<file path="src/rtl/pfetch_req_buf_if.sv">
// ----------------------------------------------------------------------------
// pfetch_req_buf_if
//   Bundles the prefetch request buffer's allocation, selector, memory and
//   fill signals. The buffer itself connects through the 'slave' modport and
//   the surrounding environment (prefetcher, selector, memory, I-cache, or a
//   testbench standing in for them) through the 'master' modport.
//
// Handshake semantics:
//   - Allocation: alloc_en_i/alloc_addr_i are a request that is taken in any
//     cycle where full_o is 0 (full_o plays the role of !ready). With the
//     duplicate filter built in, a duplicate request is also consumed, but it
//     allocates nothing.
//   - Memory command: mem_cmd_valid_o/mem_addr_o form the valid side. A
//     nonzero mem_tag_i in the same cycle is the ready/accept, and it names
//     the tag the response will carry. A zero tag means not accepted, so the
//     command is offered again later.
//   - Response: a nonzero mem_resp_tag_i is a one-cycle, always-accepted
//     strobe with mem_resp_data_i.
//   - Fill: fill_valid_o is a one-cycle strobe with no back-pressure.
//
// Signals:
//   alloc_en_i, alloc_addr_i   prefetcher allocation request
//   full_o                     no free entry this cycle
//   req_o, ptr_o               request vector / priority pointer to selector
//   gnt_i                      one-hot (or zero) grant from selector
//   mem_cmd_valid_o, mem_addr_o, mem_tag_i   memory load command
//   mem_resp_tag_i, mem_resp_data_i          memory response
//   fill_valid_o, fill_addr_o, fill_data_o   registered I-cache fill
//   dbg_state_o                per-entry state, 2 bits per entry
//                              (0 INVALID, 1 WAIT_GNT, 2 WAIT_MEM)
// ----------------------------------------------------------------------------
interface pfetch_req_buf_if #(
    parameter int NUM_ENTRIES = 8,
    parameter int PTR_W       = $clog2(NUM_ENTRIES),
    parameter int ADDR_W      = 64,
    parameter int DATA_W      = 64,
    parameter int TAG_W       = 4
);
    logic                     alloc_en_i;
    logic [ADDR_W-1:0]        alloc_addr_i;
    logic                     full_o;
    logic [NUM_ENTRIES-1:0]   req_o;
    logic [PTR_W-1:0]         ptr_o;
    logic [NUM_ENTRIES-1:0]   gnt_i;
    logic                     mem_cmd_valid_o;
    logic [ADDR_W-1:0]        mem_addr_o;
    logic [TAG_W-1:0]         mem_tag_i;
    logic [TAG_W-1:0]         mem_resp_tag_i;
    logic [DATA_W-1:0]        mem_resp_data_i;
    logic                     fill_valid_o;
    logic [ADDR_W-1:0]        fill_addr_o;
    logic [DATA_W-1:0]        fill_data_o;
    logic [2*NUM_ENTRIES-1:0] dbg_state_o;

    modport slave (
        input  alloc_en_i, alloc_addr_i, gnt_i, mem_tag_i, mem_resp_tag_i, mem_resp_data_i,
        output full_o, req_o, ptr_o, mem_cmd_valid_o, mem_addr_o,
               fill_valid_o, fill_addr_o, fill_data_o, dbg_state_o
    );

    modport master (
        output alloc_en_i, alloc_addr_i, gnt_i, mem_tag_i, mem_resp_tag_i, mem_resp_data_i,
        input  full_o, req_o, ptr_o, mem_cmd_valid_o, mem_addr_o,
               fill_valid_o, fill_addr_o, fill_data_o, dbg_state_o
    );
endinterface

</file>
<file path="src/rtl/pfetch_req_buf.sv">
// ----------------------------------------------------------------------------
// pfetch_req_buf
//   This is an eight-entry prefetch request buffer. Each entry moves through
//   three states: INVALID, then WAIT_GNT (address held, requesting the
//   selector), then WAIT_MEM (memory tag held, awaiting the response).
//   Allocation goes to the lowest-index free entry. A grant that memory
//   accepts (nonzero tag) moves an entry to WAIT_MEM and advances the
//   selector pointer past it. A response whose tag matches a WAIT_MEM entry
//   frees that entry and produces a registered fill.
//
// Configuration macro:
//   PFETCH_DUP_CHECK_EN - when defined, an allocation is dropped if its
//   address matches any entry that is not INVALID. That set includes the
//   entry retiring this cycle, because it is still WAIT_MEM in registered
//   state.
//
// Ports:
//   clock  single clock
//   reset  synchronous, active-high
//   bus    pfetch_req_buf_if.slave (see interface file for signal list)
// ----------------------------------------------------------------------------
module pfetch_req_buf #(
    parameter int NUM_ENTRIES = 8,
    parameter int PTR_W       = $clog2(NUM_ENTRIES),
    parameter int ADDR_W      = 64,
    parameter int DATA_W      = 64,
    parameter int TAG_W       = 4
) (
    input  logic                  clock,
    input  logic                  reset,
    pfetch_req_buf_if.slave       bus
);
    typedef enum logic [1:0] {
        ST_INVALID  = 2'd0,
        ST_WAIT_GNT = 2'd1,
        ST_WAIT_MEM = 2'd2
    } entry_state_e;

    // Registered state
    entry_state_e           state_q [NUM_ENTRIES];
    entry_state_e           state_d [NUM_ENTRIES];
    logic [ADDR_W-1:0]      addr_q  [NUM_ENTRIES];
    logic [ADDR_W-1:0]      addr_d  [NUM_ENTRIES];
    logic [TAG_W-1:0]       tag_q   [NUM_ENTRIES];
    logic [TAG_W-1:0]       tag_d   [NUM_ENTRIES];
    logic [PTR_W-1:0]       ptr_q, ptr_d;
    logic                   fill_valid_q, fill_valid_d;
    logic [ADDR_W-1:0]      fill_addr_q, fill_addr_d;
    logic [DATA_W-1:0]      fill_data_q, fill_data_d;

    // Decoded current-cycle view
    logic [NUM_ENTRIES-1:0]   req;
    logic [NUM_ENTRIES-1:0]   issue_vec;
    logic                     full;
    logic [ADDR_W-1:0]        issue_addr;
    logic [2*NUM_ENTRIES-1:0] dbg_state;

    // Next-state helpers
    logic                   alloc_found;
    logic [PTR_W-1:0]       alloc_idx;
    logic                   dup_hit;
    logic                   issue_accept;

    // ------------------------------------------------------------------
    // State register
    // ------------------------------------------------------------------
    always_ff @(posedge clock) begin
        if (reset) begin
            for (int i = 0; i < NUM_ENTRIES; i++) begin
                state_q[i] <= ST_INVALID;
                addr_q[i]  <= '0;
                tag_q[i]   <= '0;
            end
            ptr_q        <= '0;
            fill_valid_q <= 1'b0;
            fill_addr_q  <= '0;
            fill_data_q  <= '0;
        end else begin
            for (int i = 0; i < NUM_ENTRIES; i++) begin
                state_q[i] <= state_d[i];
                addr_q[i]  <= addr_d[i];
                tag_q[i]   <= tag_d[i];
            end
            ptr_q        <= ptr_d;
            fill_valid_q <= fill_valid_d;
            fill_addr_q  <= fill_addr_d;
            fill_data_q  <= fill_data_d;
        end
    end

    // ------------------------------------------------------------------
    // Output decode: everything the selector and memory see this cycle is
    // derived from registered state, so a freshly allocated entry cannot be
    // issued in the same cycle.
    // ------------------------------------------------------------------
    always_comb begin
        req        = '0;
        full       = 1'b1;
        issue_addr = '0;
        dbg_state  = '0;
        for (int i = 0; i < NUM_ENTRIES; i++) begin
            req[i] = (state_q[i] == ST_WAIT_GNT);
            if (state_q[i] == ST_INVALID) begin
                full = 1'b0;
            end
            dbg_state[2*i +: 2] = state_q[i];
        end
        // Grants to entries that are not requesting are ignored.
        issue_vec = bus.gnt_i & req;
        // AND-OR mux. With a legal one-hot grant, exactly one term survives.
        for (int i = 0; i < NUM_ENTRIES; i++) begin
            if (issue_vec[i]) begin
                issue_addr = issue_addr | addr_q[i];
            end
        end
    end

    // ------------------------------------------------------------------
    // Next-state logic. Allocation targets INVALID entries, issue targets
    // WAIT_GNT entries and retirement targets WAIT_MEM entries, so all three
    // can land in one cycle without touching the same entry.
    // ------------------------------------------------------------------
    always_comb begin
        for (int i = 0; i < NUM_ENTRIES; i++) begin
            state_d[i] = state_q[i];
            addr_d[i]  = addr_q[i];
            tag_d[i]   = tag_q[i];
        end
        ptr_d        = ptr_q;
        fill_valid_d = 1'b0;
        fill_addr_d  = fill_addr_q;
        fill_data_d  = fill_data_q;
        alloc_found  = 1'b0;
        alloc_idx    = '0;
        dup_hit      = 1'b0;
        issue_accept = (|issue_vec) && (bus.mem_tag_i != '0);

        for (int i = 0; i < NUM_ENTRIES; i++) begin
            if (!alloc_found && state_q[i] == ST_INVALID) begin
                alloc_found = 1'b1;
                alloc_idx   = PTR_W'(i);
            end
`ifdef PFETCH_DUP_CHECK_EN
            if (state_q[i] != ST_INVALID && addr_q[i] == bus.alloc_addr_i) begin
                dup_hit = 1'b1;
            end
`endif
        end

        for (int i = 0; i < NUM_ENTRIES; i++) begin
            // Tag 0 never names a live request, so a zero response tag
            // cannot retire anything.
            if (state_q[i] == ST_WAIT_MEM && bus.mem_resp_tag_i != '0 &&
                tag_q[i] == bus.mem_resp_tag_i) begin
                state_d[i]   = ST_INVALID;
                fill_valid_d = 1'b1;
                fill_addr_d  = addr_q[i];
                fill_data_d  = bus.mem_resp_data_i;
            end
            if (issue_accept && issue_vec[i]) begin
                state_d[i] = ST_WAIT_MEM;
                tag_d[i]   = bus.mem_tag_i;
                ptr_d      = (i == NUM_ENTRIES - 1) ? '0 : PTR_W'(i + 1);
            end
        end

        if (bus.alloc_en_i && alloc_found && !dup_hit) begin
            state_d[alloc_idx] = ST_WAIT_GNT;
            addr_d[alloc_idx]  = bus.alloc_addr_i;
        end
    end

    assign bus.req_o           = req;
    assign bus.full_o          = full;
    assign bus.ptr_o           = ptr_q;
    assign bus.mem_cmd_valid_o = |issue_vec;
    assign bus.mem_addr_o      = issue_addr;
    assign bus.fill_valid_o    = fill_valid_q;
    assign bus.fill_addr_o     = fill_addr_q;
    assign bus.fill_data_o     = fill_data_q;
    assign bus.dbg_state_o     = dbg_state;

endmodule

</file>
<file path="src/flat_wrapper.sv">
// flat-port wrapper written by rule: the top's interface ports become plain ports
module pfetch_req_buf_flat 
#(
    parameter int NUM_ENTRIES = 8,
    parameter int PTR_W       = $clog2(NUM_ENTRIES),
    parameter int ADDR_W      = 64,
    parameter int DATA_W      = 64,
    parameter int TAG_W       = 4
)
  (clock, reset, bus_alloc_en_i, bus_alloc_addr_i, bus_gnt_i, bus_mem_tag_i, bus_mem_resp_tag_i, bus_mem_resp_data_i, bus_full_o, bus_req_o, bus_ptr_o, bus_mem_cmd_valid_o, bus_mem_addr_o, bus_fill_valid_o, bus_fill_addr_o, bus_fill_data_o, bus_dbg_state_o);
  pfetch_req_buf_if #(.NUM_ENTRIES(NUM_ENTRIES), .PTR_W(PTR_W), .ADDR_W(ADDR_W), .DATA_W(DATA_W), .TAG_W(TAG_W)) bus_i ();
  input  logic clock;
  input  logic reset;
  input wire logic [$bits(bus_i.alloc_en_i)-1:0] bus_alloc_en_i;
  input wire logic [$bits(bus_i.alloc_addr_i)-1:0] bus_alloc_addr_i;
  input wire logic [$bits(bus_i.gnt_i)-1:0] bus_gnt_i;
  input wire logic [$bits(bus_i.mem_tag_i)-1:0] bus_mem_tag_i;
  input wire logic [$bits(bus_i.mem_resp_tag_i)-1:0] bus_mem_resp_tag_i;
  input wire logic [$bits(bus_i.mem_resp_data_i)-1:0] bus_mem_resp_data_i;
  output wire logic [$bits(bus_i.full_o)-1:0] bus_full_o;
  output wire logic [$bits(bus_i.req_o)-1:0] bus_req_o;
  output wire logic [$bits(bus_i.ptr_o)-1:0] bus_ptr_o;
  output wire logic [$bits(bus_i.mem_cmd_valid_o)-1:0] bus_mem_cmd_valid_o;
  output wire logic [$bits(bus_i.mem_addr_o)-1:0] bus_mem_addr_o;
  output wire logic [$bits(bus_i.fill_valid_o)-1:0] bus_fill_valid_o;
  output wire logic [$bits(bus_i.fill_addr_o)-1:0] bus_fill_addr_o;
  output wire logic [$bits(bus_i.fill_data_o)-1:0] bus_fill_data_o;
  output wire logic [$bits(bus_i.dbg_state_o)-1:0] bus_dbg_state_o;
  assign bus_i.alloc_en_i = bus_alloc_en_i;
  assign bus_i.alloc_addr_i = bus_alloc_addr_i;
  assign bus_i.gnt_i = bus_gnt_i;
  assign bus_i.mem_tag_i = bus_mem_tag_i;
  assign bus_i.mem_resp_tag_i = bus_mem_resp_tag_i;
  assign bus_i.mem_resp_data_i = bus_mem_resp_data_i;
  assign bus_full_o = bus_i.full_o;
  assign bus_req_o = bus_i.req_o;
  assign bus_ptr_o = bus_i.ptr_o;
  assign bus_mem_cmd_valid_o = bus_i.mem_cmd_valid_o;
  assign bus_mem_addr_o = bus_i.mem_addr_o;
  assign bus_fill_valid_o = bus_i.fill_valid_o;
  assign bus_fill_addr_o = bus_i.fill_addr_o;
  assign bus_fill_data_o = bus_i.fill_data_o;
  assign bus_dbg_state_o = bus_i.dbg_state_o;
  pfetch_req_buf #(.NUM_ENTRIES(NUM_ENTRIES), .PTR_W(PTR_W), .ADDR_W(ADDR_W), .DATA_W(DATA_W), .TAG_W(TAG_W)) u_core (.clock(clock), .reset(reset), .bus(bus_i));
endmodule
</file>
<file path="config.mk">
export PLATFORM = asap7
export DESIGN_NAME = pfetch_req_buf_flat
export DESIGN_NICKNAME = d
export VERILOG_FILES = /design/src/rtl/pfetch_req_buf_if.sv /design/src/rtl/pfetch_req_buf.sv /design/src/flat_wrapper.sv
export SDC_FILE = /design/constraint.sdc
export NUM_CORES = 2
export LEC_CHECK = 0
export BUFFER_PORTS_ARGS = -buffer_cell BUFx2_ASAP7_75t_R
export CAP_MARGIN = 20
export CELL_PAD_IN_SITES_DETAIL_PLACEMENT = 0
export CELL_PAD_IN_SITES_GLOBAL_PLACEMENT = 1
export CORE_MARGIN = 1
export CORE_UTILIZATION = 38
export CORNER = TC
export DETAILED_ROUTE_END_ITERATION = 16
export MAX_ROUTING_LAYER = M5
export PLACE_DENSITY_LB_ADDON = 0.12
export SYNTH_ARGS = -nofsm -noshare
export SYNTH_HDL_FRONTEND = slang
export SYNTH_SLANG_ARGS = --single-unit
</file>
<file path="constraint.sdc">
# times in ps, capacitances in fF
create_clock -name clock -period 300 [get_ports clock]
set_input_delay 15 -clock clock [delete_from_list [all_inputs] [get_ports clock]]
set_output_delay 15 -clock clock [all_outputs]
set_load 0.5 [all_outputs]
</file>
== Yosys cells after proc, flatten, opt, wreduce, memory -nomap -nowiden ==
Memory sizes are Yosys's and may differ from the RTL's.
Cells that the tools add are included.

* Register bits: 132
* RAM bits: 560
* Input bits: 147
* Output and inout bits: 222
* Memories: 3

{| class="wikitable"
|+ Memories
! name !! words !! bits a word !! read ports !! clocked after Yosys merged registers in !! wr ports !! line !! text
|-
| u_core.addr_q || 8 || 64 || 8 || 0 || 8 || pfetch_req_buf.sv:42 || <nowiki>logic [ADDR_W-1:0] addr_q [NUM_ENTRIES];</nowiki>
|-
| u_core.tag_q || 8 || 4 || 8 || 0 || 8 || pfetch_req_buf.sv:44 || <nowiki>logic [TAG_W-1:0] tag_q [NUM_ENTRIES];</nowiki>
|-
| u_core.state_q || 8 || 2 || 8 || 0 || 8 || pfetch_req_buf.sv:40 || <nowiki>entry_state_e state_q [NUM_ENTRIES];</nowiki>
|}

* $lt $le $gt $ge: 2
* Equal/unequal tests: 24
* Muxes and demuxes: 120
* Bitwise operators: 36
* Reductions and logical operators: 55

{| class="wikitable"
|+ Operator list
! operator !! number
|-
| $mux W64 || 33
|-
| $bwmux W512 || 1
|-
| $mux W512 || 1
|-
| $or A64 B64 Y64 || 7
|-
| $demux W64 S3 || 1
|-
| $mux W4 || 16
|-
| $mux W2 || 27
|-
| $logic_and A1 B1 Y1 || 34
|-
| $mux W3 || 11
|-
| $eq A4 B4 Y1 || 8
|-
| $mux W1 || 28
|-
| $or A1 B1 Y1 || 24
|-
| $and A8 B8 Y8 || 2
|-
| $eq A2 B1 Y1 const B || 8
|-
| $eq A2 B2 Y1 const B || 8
|-
| $logic_not A2 Y1 || 8
|-
| $mux W16 || 1
|-
| $not A8 Y8 || 1
|-
| $or A8 B8 Y8 || 1
|-
| $reduce_bool A4 Y1 || 2
|-
| $reduce_bool A8 Y1 || 1
|-
| $reduce_or A8 Y1 || 1
|-
| $logic_not A1 Y1 || 7
|-
| $reduce_bool A7 Y1 || 1
|-
| other kinds (5) || 5
|}

== Depth between registers and ports, before layout ==
An unclocked memory read counts as a cell.

* Depth in word-level cells: 33
* Mapped depth: 10
* Gate-level depth less buffers: 7

== Least setup slack after synthesis ==
OpenSTA, ideal clock, no wires.

* Kind: reg-to-reg
* From: memory u_core.state_q[0][3] in the netlist's numbering
* To: memory u_core.addr_q[2][54], in the netlist u_core.addr_q[0][182]
* Data arrival time: 324.0 ps
* Slack: -44.1 ps
* Stages on the path, launching flop included: 10
* Cell sequence: DFFHQNx1 AO22x1 OR3x1 AOI211x1 OR3x1 OR4x1 BUFx2 BUFx3 NAND2x1 OA211x2

{| class="wikitable"
|+ RTL lines
! what !! line
|-
| start: declaration || pfetch_req_buf.sv:40
|-
| end: declaration || pfetch_req_buf.sv:42
|}

==> key figures <==
Logic synthesis
  – Post-synth ARST share: 0%
  – Mapped Area: slightly below 500 um^2
  – Post-synth cell types: 39
  – Sequential area share after synthesis: approximately 41%
  – Mapped Nets: about 3600
  – Avg Cell Area, Syn: ~0.14 um^2
  – Cell count after synthesis: between 3000 and 4000
  – FF+latch count, synth: roughly 690
  – Ys flop type: DFFHQNx1
  – Warnings from Yosys: 1

Die
  – Die area: ~1400 um^2
  – Top Ports: roughly 370
  – Die Y: 38.0 um
  – Die span in x: approximately 38 um
  – Initial Utilization: 38.4%
  – Core area: 1280 um^2
  – Row cnt: between 100 and 150

Routing
  – DR WL/cell: slightly below 4 um
  – # DRC: 0
  – Vias: between 40000 and 50000
  – First DRT Iteration DRCs: ~1400
  – Drt via density: 9.18
  – Pre-antenna DRT Iters: 6
  – Final ANT Viol Nets: 0
  – Drt total wl: around 19000 um

Hold path
  – Worst min-delay path class: primary input to register

Place
  – Pre-CTS WS: -72.1 ps
  – HPWL after detailed placement: about 11000 um
  – IO Port Bufs: about 370
  – Global placement routability congestion: 0.649

Pwr
  – Flop pwr share: between 40 and 50%
  – Cell Pwr Density: 9140 nW/um^2
  – Post-route total power: roughly 6000 uW
  – Maximum resistive drop on vdd: around 0.0058 V
  – Pint: between 4000 and 5000 uW
  – Clk pwr share: 36.9%
  – Part of the power in combinational logic: between 10% and 20%
  – Leakage: ~0.8 uW
  – Sw Pwr: roughly 1500 uW
  – Switching share of total power: approximately a quarter

STA
  – Hold Fails Final Rpt: 0
  – Setup violations, final: 649
  – Final setup margin: -108 ps
  – Worst clock skew: 12.3 ps
  – Worst rel slew slack: between 2 and 3%
  – Fin crit period: between 400 and 500 ps
  – Period utilization: 136%
  – Fmax: around 2.4 GHz
  – Smallest hold slack: just under 8 ps
  – Max-slew violations: 0
  – RSZ-0062 raised after global routing: yes
  – Setup TNS Final: -43914 ps
  – Worst-Margin Slew: 311 ps

Critical path
  – Setup CP Type: register to primary output
  – Endpoint type of the worst setup path: primary output
  – Worst Path Required: 285 ps
  – Crit-path max FO: 16
  – Worst Setup Start Kind: register
  – Worst EP arrival: 393 ps

CTS
  – Total clock sinks: slightly below 700
  – # H-tree levels: 2
  – TritonCTS clock tree: done
  – TritonCTS buffer count: 42
  – Clock latency at the later pin of the worst-skew pair: 105 ps
  – Reg clk slew, reported paths: around 16 ps
  – Clock buffer depth: 3
  – CTS root buf: BUFx8

GRT
  – Remaining global-route overflow: 0
  – First-pass GRT wire length: ~26000 um
  – GRT Overall Usage: between 10% and 20%
  – Largest net degree at the start of global routing: roughly 190
  – Vias in the first global route: a little under 40000

Cells and area
  – Fillers: 6183
  – Area of the multi-input gates: 263 um^2
  – Register area: approximately 200 um^2
  – Nets: between 4000 and 5000
  – Share of cells above drive strength 1: approximately 56%
  – N_diodes: 0
  – Layout area overhead: 34.5%
  – Final core occ: 51.6%

Run status
  – Failing checks: negative setup slack
  – Status: finished, violations left

Flow run
  – Max_cap viols: 0
==> final timing paths <==
| check | cells after the start | from | to | slack (ps) |
|---|---|---|---|---|
| worst max-delay path | 9 | u_core.state_q[0][8]$_SDFF_PP0_ | bus_mem_addr_o[17] | -108 |
| worst min-delay path | 5 | bus_alloc_addr_i[52] | u_core.addr_q[0][372]$_SDFFE_PP0P_ | 8 |
| worst max register to register | 11 | u_core.state_q[0][9]$_SDFF_PP0_ | u_core.addr_q[0][166]$_SDFFE_PP0P_ | -97 |
| worst min register to register | 1 | u_core.bus.fill_addr_o[44]$_SDFFE_PP0P_ | u_core.bus.fill_addr_o[44]$_SDFFE_PP0P_ | 53 |
==> placed cells by master, fill, tap and decap left out, types with 14 or more instances in the layout <==
cell type    n
BUFx16f     42
AO32x1      45
OR3x1       93
BUFx4       16
AO221x1    110
OA22x2      56
AND4x1      22
AO21x1      35
INVx1      160
NAND2x1    382
XOR2x2      16
OA211x2    683
AND3x1      72
OAI22x1    331
BUFx3      303
NOR2x1      15
OA21x2      58
DFFHQNx1   692
BUFx6f     135
AND2x4      14
AND2x2      22
NAND2x2    170
BUFx10      18
BUFx12f    173
BUFx4f      30
BUFx2      843
OR4x1       71
==> worst max-delay path: stages (launching register included) <==
cell	delay [ps]
DFFHQNx1	56
BUFx3	23
INVx2	8
AND2x4	20
NAND2x2	20
BUFx6f	30
BUFx12f	24
OAI22x1	20
OR4x1	47
BUFx3	23
==> cell usage after synthesis, drive strengths merged, types with 16 or more instances <==
library cell / number / share of area [%]
INV: 169 / 1.5
AO221: 110 / 3.3
NOR2: 17 / 0.30
DFFHQN: 692 / 41
OAI22: 331 / 9.8
AND2: 36 / 0.66
XOR2: 16 / 0.52
AO32: 45 / 1.1
BUF: 379 / 6.2
NAND2: 551 / 9.8
OA22: 56 / 1.7
OA21: 58 / 1.2
AND4: 26 / 0.55
OR4: 73 / 1.5
OA211: 683 / 16
AND3: 76 / 1.4
OR3: 94 / 1.7
AO21: 35 / 0.62
==> sequential cells by signal, indices dropped and copies added, names as in the netlist <==
register and count:
u_core.tag_q 32, u_core.state_q 16, u_core.bus.fill_addr_o 64, u_core.bus.ptr_o 3, u_core.bus.fill_data_o 64, u_core.addr_q 512, u_core.bus.fill_valid_o 1
==> cells by family after synthesis <==
| family | Yosys count | synth area share [%] |
|---|---|---|
| buffers and inverters | 548 | 7.66 |
| AND/OR/NAND/NOR | 887 | 16.2 |
| AO/OA/AOI/OAI | 1341 | 34.5 |
| flip-flops | 692 | 41.1 |
| XOR/XNOR | 16 | 0.522 |
==> per-stage QoR <==
stage	area [um^2]	cells
after CTS	631	4906
after floorplan	500	3484
after global placement	546	4188
after global routing	661	5013
final	661	5013
after detailed placement	546	4188
==> power by group through the flow <==
stage               clock [uW]  sequential, uW  combinational [uW]
finish                    2230            2940                 872
global route              2310            2930                 899
CTS                       2230            2940                 796
detailed placement           0            3030                 626
global placement             0            3020                 623
floorplan                    0            3020                 442
==> layout make-up <==
type | count | share of cell area, %
Timing Repair Buffer | 1501 | 24.3
Clock buffer | 67 | 2.58
Tap cell | 331 | 1.46
Multi-Input combinational cell | 2245 | 39.8
Clock inverter | 8 | 0.130
Sequential cell | 692 | 30.5
Inverter | 169 | 1.15
==> layer usage <==
metal	wire, um	track usage [%]
M5	684	3.17
M2	7050	34.6
M4	2360	3.67
M3	9370	30.4
M7	0	-
M6	0	-
==> timing repair <==
item / 4_1_cts / 5_1_grt
gates resized for setup: 338 / 336
hold buffers: 529 / 0
setup endpoints to repair: 643 / 649
pin swaps: 119 / 128
cloned: 49 / 54
endpoints found under the hold margin: 627 / 0
setup buffers: 66 / 64
No activity file was read; power rests on OpenSTA's default activity.
